File: config.mk
export PLATFORM = asap7
export DESIGN_NAME = uart_rx_cmd_ctrl
export DESIGN_NICKNAME = d
export VERILOG_FILES = /design/src/rtl/uart_ctrl_pkg.sv /design/src/rtl/uart_cmd_timer.sv /design/src/rtl/uart_rx_cmd_ctrl.sv
export SDC_FILE = /design/constraint.sdc
export NUM_CORES = 1
export LEC_CHECK = 0
export ABC_AREA = 1
export BUFFER_PORTS_ARGS = -buffer_cell BUFx2_ASAP7_75t_R
export CAP_MARGIN = 10
export CORE_MARGIN = 3
export CORE_UTILIZATION = 47
export CORNER = WC
export CTS_CLUSTER_SIZE = 28
export DETAILED_ROUTE_END_ITERATION = 10
export PLACE_DENSITY = 0.72
export SYNTH_ARGS = -nofsm -noshare
export SYNTH_HDL_FRONTEND = slang
export SYNTH_SLANG_ARGS = --single-unit
File: constraint.sdc
# times in ps, capacitances in fF
create_clock -name clk -period 740 [get_ports clk]
set_clock_uncertainty 20 [all_clocks]
set_input_delay 74 -clock clk [delete_from_list [all_inputs] [get_ports clk]]
set_output_delay 74 -clock clk [all_outputs]
set_load 0.5 [all_outputs]
File: src/rtl/uart_ctrl_pkg.sv
// Shared definitions for the UART RX command sequencer: opcodes, FSM states,
// legal prescale values and the prescale legality helper.
package uart_ctrl_pkg;

    localparam logic [7:0] WR_CMD  = 8'hAA;
    localparam logic [7:0] RD_CMD  = 8'hBB;
    localparam logic [7:0] CFG_CMD = 8'hCC;

    localparam logic [5:0] PRESCALE_8       = 6'd8;
    localparam logic [5:0] PRESCALE_16      = 6'd16;
    localparam logic [5:0] PRESCALE_32      = 6'd32;
    localparam logic [5:0] DEFAULT_PRESCALE = PRESCALE_8;

    typedef enum logic [2:0] {
        IDLE,
        WR_ADDR,
        WR_DATA,
        RD_ADDR,
        RD_WAIT,
        TX_SEND,
        CFG_DATA
    } state_t;

    function automatic logic prescale_legal(input logic [5:0] p);
        return (p == PRESCALE_8) || (p == PRESCALE_16) || (p == PRESCALE_32);
    endfunction

endpackage

File: src/rtl/uart_cmd_timer.sv
// Inter-byte timeout counter: clears on clr, counts while en, and holds at
// TERMINAL with done asserted until the next clear.
module uart_cmd_timer #(
    parameter int WIDTH    = 16,
    parameter int TERMINAL = 1024
) (
    input  logic clk,
    input  logic rst,
    input  logic clr,
    input  logic en,
    output logic done
);

    localparam logic [WIDTH-1:0] TERM = WIDTH'(TERMINAL);

    logic [WIDTH-1:0] count_reg;

    always_ff @(posedge clk or negedge rst) begin
        if (!rst) begin
            count_reg <= '0;
        end else if (clr) begin
            count_reg <= '0;
        end else if (en && (count_reg != TERM)) begin
            count_reg <= count_reg + WIDTH'(1);
        end
    end

    assign done = (count_reg == TERM);

endmodule

File: src/rtl/uart_rx_cmd_ctrl.sv
// Byte-framed command sequencer behind UART_RX: register writes/reads, read
// response over UART TX, and RX configuration. UART_CMD_TIMEOUT_EN adds an inter-byte timeout.
module uart_rx_cmd_ctrl
    import uart_ctrl_pkg::*;
#(
    parameter int DATA_WIDTH  = 8,
    parameter int ADDR_WIDTH  = 4,
    parameter int TIMEOUT_CYC = 1024
) (
    input  logic                  clk,
    input  logic                  rst,
    input  logic [DATA_WIDTH-1:0] rx_p_data,
    input  logic                  rx_d_valid,
    input  logic                  rx_err,
    output logic [ADDR_WIDTH-1:0] rf_addr,
    output logic                  rf_wr_en,
    output logic [DATA_WIDTH-1:0] rf_wr_data,
    output logic                  rf_rd_en,
    input  logic [DATA_WIDTH-1:0] rf_rd_data,
    input  logic                  rf_rd_valid,
    output logic [DATA_WIDTH-1:0] tx_p_data,
    output logic                  tx_d_valid,
    input  logic                  tx_busy,
    output logic                  cfg_par_en,
    output logic                  cfg_par_type,
    output logic [5:0]            cfg_prescale,
    output logic [7:0]            err_cnt
);

    state_t                  state_reg, state_next;
    logic [ADDR_WIDTH-1:0]   addr_reg, addr_next;
    logic [DATA_WIDTH-1:0]   wr_data_reg, wr_data_next;
    logic [DATA_WIDTH-1:0]   tx_data_reg, tx_data_next;
    logic                    wr_en_reg, wr_en_next;
    logic                    rd_en_reg, rd_en_next;
    logic                    par_en_reg, par_en_next;
    logic                    par_type_reg, par_type_next;
    logic [5:0]              prescale_reg, prescale_next;
    logic [7:0]              err_reg, err_next;
    logic                    err_hit;
    logic                    good_byte, bad_byte, addr_ok, resp_phase, timeout;

    assign good_byte  = rx_d_valid && !rx_err;
    assign bad_byte   = rx_d_valid && rx_err;
    assign addr_ok    = (rx_p_data[DATA_WIDTH-1:ADDR_WIDTH] == '0);
    // Once the read is issued the response must complete, so later bytes never abort it.
    assign resp_phase = (state_reg == RD_WAIT) || (state_reg == TX_SEND);

`ifdef UART_CMD_TIMEOUT_EN
    logic timer_done, in_frame;

    assign in_frame = (state_reg == WR_ADDR) || (state_reg == WR_DATA) ||
                      (state_reg == RD_ADDR) || (state_reg == CFG_DATA);

    uart_cmd_timer #(
        .WIDTH    (16),
        .TERMINAL (TIMEOUT_CYC)
    ) u_timer (
        .clk  (clk),
        .rst  (rst),
        .clr  (rx_d_valid),
        .en   (in_frame),
        .done (timer_done)
    );

    // A byte arriving on the terminal cycle takes priority over the timeout.
    assign timeout = timer_done && in_frame && !rx_d_valid;
`else
    assign timeout = 1'b0;
`endif

    always_comb begin
        state_next    = state_reg;
        addr_next     = addr_reg;
        wr_data_next  = wr_data_reg;
        tx_data_next  = tx_data_reg;
        wr_en_next    = 1'b0;
        rd_en_next    = 1'b0;
        par_en_next   = par_en_reg;
        par_type_next = par_type_reg;
        prescale_next = prescale_reg;
        err_hit       = 1'b0;

        case (state_reg)
            IDLE: begin
                if (good_byte) begin
                    if (rx_p_data == WR_CMD)       state_next = WR_ADDR;
                    else if (rx_p_data == RD_CMD)  state_next = RD_ADDR;
                    else if (rx_p_data == CFG_CMD) state_next = CFG_DATA;
                    else                           err_hit    = 1'b1;
                end
            end
            WR_ADDR: begin
                if (good_byte) begin
                    if (addr_ok) begin
                        addr_next  = rx_p_data[ADDR_WIDTH-1:0];
                        state_next = WR_DATA;
                    end else begin
                        err_hit    = 1'b1;
                        state_next = IDLE;
                    end
                end
            end
            WR_DATA: begin
                if (good_byte) begin
                    wr_data_next = rx_p_data;
                    wr_en_next   = 1'b1;
                    state_next   = IDLE;
                end
            end
            RD_ADDR: begin
                if (good_byte) begin
                    if (addr_ok) begin
                        addr_next  = rx_p_data[ADDR_WIDTH-1:0];
                        rd_en_next = 1'b1;
                        state_next = RD_WAIT;
                    end else begin
                        err_hit    = 1'b1;
                        state_next = IDLE;
                    end
                end
            end
            RD_WAIT: begin
                if (rx_d_valid) err_hit = 1'b1;
                if (rf_rd_valid) begin
                    tx_data_next = rf_rd_data;
                    state_next   = TX_SEND;
                end
            end
            TX_SEND: begin
                if (rx_d_valid) err_hit = 1'b1;
                if (!tx_busy) state_next = IDLE;
            end
            CFG_DATA: begin
                if (good_byte) begin
                    par_en_next   = rx_p_data[0];
                    par_type_next = rx_p_data[1];
                    if (prescale_legal(rx_p_data[7:2])) prescale_next = rx_p_data[7:2];
                    else                                err_hit       = 1'b1;
                    state_next = IDLE;
                end
            end
            default: state_next = IDLE;
        endcase

        if (bad_byte) begin
            err_hit = 1'b1;
            if (!resp_phase) state_next = IDLE;
        end
        if (timeout) begin
            err_hit    = 1'b1;
            state_next = IDLE;
        end

        err_next = (err_hit && (err_reg != 8'hFF)) ? err_reg + 8'd1 : err_reg;
    end

    always_ff @(posedge clk or negedge rst) begin
        if (!rst) begin
            state_reg    <= IDLE;
            addr_reg     <= '0;
            wr_data_reg  <= '0;
            tx_data_reg  <= '0;
            wr_en_reg    <= 1'b0;
            rd_en_reg    <= 1'b0;
            par_en_reg   <= 1'b0;
            par_type_reg <= 1'b0;
            prescale_reg <= DEFAULT_PRESCALE;
            err_reg      <= 8'd0;
        end else begin
            state_reg    <= state_next;
            addr_reg     <= addr_next;
            wr_data_reg  <= wr_data_next;
            tx_data_reg  <= tx_data_next;
            wr_en_reg    <= wr_en_next;
            rd_en_reg    <= rd_en_next;
            par_en_reg   <= par_en_next;
            par_type_reg <= par_type_next;
            prescale_reg <= prescale_next;
            err_reg      <= err_next;
        end
    end

    // The TX request is combinational so it lands in the first cycle tx_busy is low.
    assign tx_d_valid   = (state_reg == TX_SEND) && !tx_busy;
    assign rf_addr      = addr_reg;
    assign rf_wr_data   = wr_data_reg;
    assign rf_wr_en     = wr_en_reg;
    assign rf_rd_en     = rd_en_reg;
    assign tx_p_data    = tx_data_reg;
    assign cfg_par_en   = par_en_reg;
    assign cfg_par_type = par_type_reg;
    assign cfg_prescale = prescale_reg;
    assign err_cnt      = err_reg;

endmodule

==> key figures, run 1 <==
Clocking
  – Clock Latency Late Sink: 80 ps
  – CTS resizes: 0
  – Clock slew at reported path FFs: 58 ps
  – Setup repair bufs after CTS: 0
  – Clk sinks: 41
  – Clk root buf: BUFx2
  – TritonCTS clock tree: built
  – Worst-case clock buffer depth: 2
  – Hold buffers post-CTS: 1
  – TritonCTS Buffers: 5
  – H-Tree Depth: 2

Cells and area
  – Share of layout cells above drive strength 1: 34.71%
  – Syn-to-layout area delta: 22.44%
  – Nets: between 300 and 400
  – ANT cells: 0

Placed design
  – GP Congestion: 0.5439
  – Number of port buffers: 60
  – Final HPWL from detailed placement: 620 um

Pwr
  – Total power: 0.0001178 W
  – Max VDD drop: 0.8245 mV
  – Power Dens Cells: about 2700 nW/um2
  – Pleak: 460.2 nW

Logic synthesis
  – Most instantiated library cell after synthesis: INVx1
  – Flops & latches, synth: 41
  – Register area share after synthesis: a little over two fifths
  – Synth unique cells: 29
  – Synth area leaders: DFFASRHQNx1, AO21x1, NOR2x1
  – Mapped Area: around 36 um2
  – Avg Cell Area, Syn: 0.1400 um2
  – Largest area contributor in the synthesized netlist: DFFASRHQNx1
  – Ys flop type: DFFASRHQNx1
  – Top cell type's share of synthesized area: 43.02%
  – Ys Warns: 1
  – Asr flop ratio synth: 100.0%
  – Top post-synthesis cells by count: INVx1, DFFASRHQNx1, AO21x1
  – Post-Syn Instances: 258

GRT
  – Total Routing Usage GR: 4.247%
  – Largest net degree at the start of global routing: 25
  – First-pass GRT wire length: 1179 um
  – Number of global-route vias before repair: 2303
  – Total grt overflow: 0

Setup path
  – Kind of critical path: flip-flop to flip-flop
  – CP Max Fanout: 10
  – CP startpoint: state_reg[2]
  – Startpoint type of the worst setup path: flip-flop
  – Register-to-Register Setup Slack: 273 ps
  – Crit path to: state_reg[0]
  – Reg2reg end: state_reg[0]
  – R2R depth: 5
  – Reg2Reg Launch Point: state_reg[2]
  – CP required: 773 ps
  – Critical Path AT: 500 ps
  – CP endpoint kind: flip-flop

Timing
  – Fin crit share: 63.08%
  – Min cycle time layout: 466.8 ps
  – Final TNS setup: 0 ps
  – RSZ-0062 raised after global routing: false
  – Hold_ws: about 6.4 ps
  – Slew @ Worst Pin: 234.6 ps
  – Final setup viols: 0
  – Rel. slew slack: roughly a quarter
  – Fmax: 2142 MHz
  – Final Hold Fails: 0
  – Slew Viols, Final: 0

Floorplanning
  – Vert. Die Dim: 14.77 um
  – Core area: 72.77 um2
  – Chip width: between 10 and 15 um
  – Die area: between 200 and 250 um2
  – Initial cell density of the core: 49.65%
  – I/O Pins: 61
  – FP Rows: 31

Route
  – Total iterations of the first detailed-routing run: 4
  – Total number of vias: 2431
  – WL/cell: 1.748 um
  – Final WL: roughly 740 um
  – Initial drt markers: 53
  – Drt drc: 0
  – Final ANT Viol Nets: 0
  – Vias/cell: 5.720

Job
  – Max-cap violations: 0

Min path
  – Hold WC Path Type: primary input to flip-flop
  – Beginning of the worst hold path: rx_d_valid

Status
  – Run status: finished, final reports clean
-- routing by layer --
layer / share of wire (%) / track usage (%) / wire length [um]
M2: 33 / 8.477 / 248
M3: 45 / 7.689 / 333
M4: 13 / 2.486 / 94
M5: 9.0 / 2.304 / 67
M6: 0 / 0 / 0
M7: 0 / 0 / 0
-- power by group --
part           switching (W)  internal, W  total (W)
combinational      0.0000214    0.0000191  0.0000408
clock              0.0000158   0.00000999  0.0000258
sequential        0.00000589    0.0000453  0.0000512
-- cell families after synthesis --
logic type / Yosys count / share of synthesized area [%]
compound gates: 53 / 14.81
xor+xnor: 5 / 2.220
buf+inv: 58 / 8.717
flops: 41 / 43.02
other cells: 1 / 0.1211
simple gates: 100 / 31.11
-- how the worst min path moves through the flow --
stage / slack [ps] / to / cells past startpoint
final: 6 / err_cnt[6] / 3
after detailed placement: 80 / cfg_par_type / 1
after global placement: 78 / rf_addr[1] / 1
after global routing: 0.03 / err_cnt[6] / 3
after floorplan: 11 / cfg_prescale[3] / 0
after CTS: 0.7 / cfg_par_type / 2
-- layout make-up --
type,count,area [um2]
fillers,435,28.53
tie cells,41,1.793
clock buffers,7,0.6124
multi-input cells,158,17.39
repair buffers,63,4.593
flip-flops and latches,41,15.54
well taps,62,1.808
inverters,53,2.493
-- through the flow --
step | area, um2 | utilization, % | setup WS, ps | instances
floorplan | 37.88 | - | 332.0 | 298
global placement | 43.48 | 59.75 | 290.3 | 416
CTS | 44.16 | 60.69 | 275.7 | 424
global route | 44.24 | 60.79 | 255.7 | 425
finish | 44.24 | 60.79 | 273.2 | 425
detailed placement | 43.48 | 59.75 | 282.0 | 416
-- cell usage in the layout, fill, tap and decap left out, drive strengths merged --
cell	Yosys	layout
BUF	5	70
INV	53	53
DFFASRHQN	41	41
TIEHI	1	41
NOR2	35	35
AO21	28	28
NAND2	27	27
AND3	15	15
AND2	11	11
OAI21	10	10
AOI21	8	8
NAND3	7	7
XOR2	5	5
OA21	4	4
AND4	2	2
NOR3	2	2
OAI22	1	1
AO22	1	1
OA211	1	1
OR3	1	1
-- critical path, cell delays in order (launching register included) --
cell and delay [ps]:
DFFASRHQNx1 136, INVx1 41, AND3x1 84, NAND2x1 60, OA211x2 79, AOI21x1 19
Note: power is estimated with default switching activity, not from simulation.
==> run 2: changes to the inputs <==
--- a/config.mk
+++ b/config.mk
@@ -5,7 +5,7 @@
 export SDC_FILE = /design/constraint.sdc
 export NUM_CORES = 1
 export LEC_CHECK = 0
-export ABC_AREA = 1
+export ABC_AREA = 0
 export BUFFER_PORTS_ARGS = -buffer_cell BUFx2_ASAP7_75t_R
 export CAP_MARGIN = 10
 export CORE_MARGIN = 3
@@ -13,7 +13,7 @@
 export CORNER = WC
 export CTS_CLUSTER_SIZE = 28
 export DETAILED_ROUTE_END_ITERATION = 10
-export PLACE_DENSITY = 0.72
+export PLACE_DENSITY = 0.73
 export SYNTH_ARGS = -nofsm -noshare
 export SYNTH_HDL_FRONTEND = slang
 export SYNTH_SLANG_ARGS = --single-unit
==> constraint.sdc (replaced) <==
# times in ps, capacitances in fF
create_clock -name clk -period 440 [get_ports clk]
set_clock_uncertainty 20 [all_clocks]
set_input_delay 44 -clock clk [delete_from_list [all_inputs] [get_ports clk]]
set_output_delay 44 -clock clk [all_outputs]
set_load 0.5 [all_outputs]
==> run 2 against run 1 <==
  * Global-route usage rose by 0.41 points
  * Largest cell class is now registers
  * Die area fell by 7.5%
  * Routed wire length increased by 2.7%
  * Largest power group unchanged
  * Synthesized area fell by 12%
  * Maximum frequency grew 8.8%
  * Final cell count is 4.9% higher
  * Hold slack got worse by 1.0 ps
  * First-iteration DRC count is 94% higher
==> key figures, run 2 <==
Status
  – Run status: finished, final reports clean

Floorplanning
  – Vert. Die Dim: 14.20 um
  – Initial cell density of the core: approximately half
  – Core area: 63.85 um2
  – Chip width: 14.20 um
  – FP Rows: 29
  – I/O Pins: around 60
  – Die area: 201.7 um2

Timing
  – Min cycle time layout: between 400 and 500 ps
  – Final setup viols: 0
  – Fin crit share: a little over nine tenths
  – Hold_ws: 5.429 ps
  – Slew @ Worst Pin: around 120 ps
  – Final Hold Fails: 0
  – RSZ-0062 raised after global routing: false
  – Worst setup margin: 11.09 ps
  – Final TNS setup: 0 ps
  – Slew Viols, Final: 0
  – Rel. slew slack: ~63%
  – Fmax: 2332 MHz

Cells and area
  – Post-Route Utilization: about two thirds
  – Storage cell area: 15.54 um2
  – Area of the multi-input gates: 12.92 um2
  – Share of layout cells above drive strength 1: 42.53%
  – Most frequent cells in the layout: BUFx2, INVx1, DFFASRHQNx1, TIEHIx1, AO21x1
  – FILL cells: ~370
  – Finished Layout Cells: 446
  – Nets: roughly 410
  – ANT cells: 0
  – Most common cell after layout, fill and taps aside: BUFx2
  – Syn-to-layout area delta: 38.08%

Logic synthesis
  – Top cell type's share of synthesized area: 49.15%
  – Top post-synthesis cells by count: INVx1, DFFASRHQNx1, AO21x1
  – Synth area leaders: DFFASRHQNx1, AO21x1, INVx1
  – Flops & latches, synth: 41
  – Asr flop ratio synth: 100.0%
  – Largest area contributor in the synthesized netlist: DFFASRHQNx1
  – Register area share after synthesis: 49.15%
  – Most instantiated library cell after synthesis: INVx1
  – Synth unique cells: 32
  – Ys flop type: DFFASRHQNx1
  – Mapped Area: 31.62 um2
  – Ys Warns: 1
  – Avg Cell Area, Syn: 0.1375 um2
  – Post-Syn Instances: 230

Clocking
  – TritonCTS clock tree: built
  – Clock slew at reported path FFs: about 64 ps
  – H-Tree Depth: 2
  – Worst-case clock buffer depth: 2
  – Clk sinks: 41
  – TritonCTS Buffers: 5
  – Clk root buf: BUFx2
  – Clock Latency Late Sink: around 83 ps

Route
  – Final ANT Viol Nets: 0
  – Drt drc: 0
  – Initial drt markers: 103
  – Vias/cell: 5.567
  – Total number of vias: 2483
  – Final WL: 763 um
  – Total iterations of the first detailed-routing run: 4
  – WL/cell: 1.711 um

Setup path
  – Kind of critical path: flip-flop to flip-flop
  – CP Max Fanout: 5
  – CP required: roughly 480 ps
  – Crit-path cells: OR5x1 > OR3x1 > OR2x2 > AND5x1 > AND2x4 > XNOR2x1
  – CP endpoint kind: flip-flop
  – CP max stage delay: around 110 ps
  – Buf/Inv on CP: 0
  – Slowest CP cell: DFFASRHQNx1
  – Crit-path leading delay family: simple AND/OR/NAND/NOR gates
  – Startpoint type of the worst setup path: flip-flop
  – Critical Path AT: 469 ps

Job
  – Max-cap violations: 0

Placed design
  – GP Congestion: 0.5533
  – Pre-CTS WS: 7.074 ps
  – Post-Place Cells: 395
  – Number of port buffers: 60
  – Final HPWL from detailed placement: 598.1 um

GRT
  – First-pass GRT wire length: 1191 um
  – Largest net degree at the start of global routing: 18
  – Number of global-route vias before repair: 2375
  – Total Routing Usage GR: 4.655%
  – Total grt overflow: 0

Pwr
  – Power Dens Cells: 4446 nW/um2
  – Max VDD drop: 1.144 mV
  – Pleak: between 400 and 500 nW

Min path
  – Hold WC Path Type: primary input to flip-flop
[run 2: changes by cell type after synthesis, moves of 6 or more]
cell | before | now
NAND2x2 | 14 | 0
NOR2x2 | 9 | 0
AND2x2 | 8 | 16
INVx1 | 43 | 51
NAND2x1 | 13 | 5
AND3x1 | 15 | 8
INVx2 | 8 | 1
OAI21x1 | 10 | 4
XNOR2x1 | 0 | 6
[run 2: worst register-to-register path: cells and delay by family, from the launching register on]
kind | cells | stage delay [ps]
simple gates | 5 | 259
flops | 1 | 110
xor+xnor | 1 | 17
[run 2: layout make-up]
cell class / instances / share of cell area [%]
Sequential cell: 41 / 35.59
Multi-Input combinational cell: 127 / 29.58
Timing Repair Buffer: 119 / 20.17
Inverter: 52 / 5.242
Tie cell: 41 / 4.107
Tap cell: 58 / 3.873
Clock buffer: 5 / 0.8347
Clock inverter: 3 / 0.6010
[run 2: through the flow]
step	power (W)	cell area (um2)
global route	0.0002026	43.67
CTS	0.0001946	43.20
detailed placement	0.0001487	39.80
floorplan	0.0001236	33.37
global placement	0.0001481	39.80
finish	0.0001941	43.67
[run 2: worst paths after layout]
check                                start               to  slack (ps)  cells past startpoint
max reg2reg                     err_cnt[0]       err_cnt[5]          11                      6
max                             err_cnt[0]       err_cnt[5]          11                      6
min reg2reg                cfg_prescale[2]  cfg_prescale[2]          66                      1
min                           rx_p_data[5]    rf_wr_data[5]           5                      3
max in group asynchronous              rst  cfg_prescale[3]         320                      4
min in group asynchronous              rst     state_reg[1]           9                      4
[run 2: cell families (layout without fill, tap and decap cells)]
logic type	after synthesis	in the layout	share of synthesized area [%]
and+or+nand+nor	73	73	22.08
buffers and inverters	61	179	9.912
AOI/OAI and AO/OA	48	48	15.40
DFF	41	41	49.15
xor gates and xnor gates	6	6	3.320
other	1	41	0.1383
[run 2: what timing repair did]
item | in CTS | in global routing
hold endpoints to repair | 41 | 3
gates resized for setup | 0 | 3
setup buffers | 0 | 2
setup endpoints to repair | 0 | 9
hold buffers | 38 | 3
[run 2: power breakdown]
group / internal [W] / switching [W] / total [W]
combinational: 0.0000344 / 0.0000303 / 0.0000650
sequential: 0.0000803 / 0.00000607 / 0.0000865
clock: 0.0000121 / 0.0000305 / 0.0000426
[run 2: layer usage]
layer  routed length [um]  GRT usage [%]
M7                      0              0
M6                      0              0
M5                     49          1.776
M4                     97          3.276
M3                    364          9.122
M2                    251          8.645
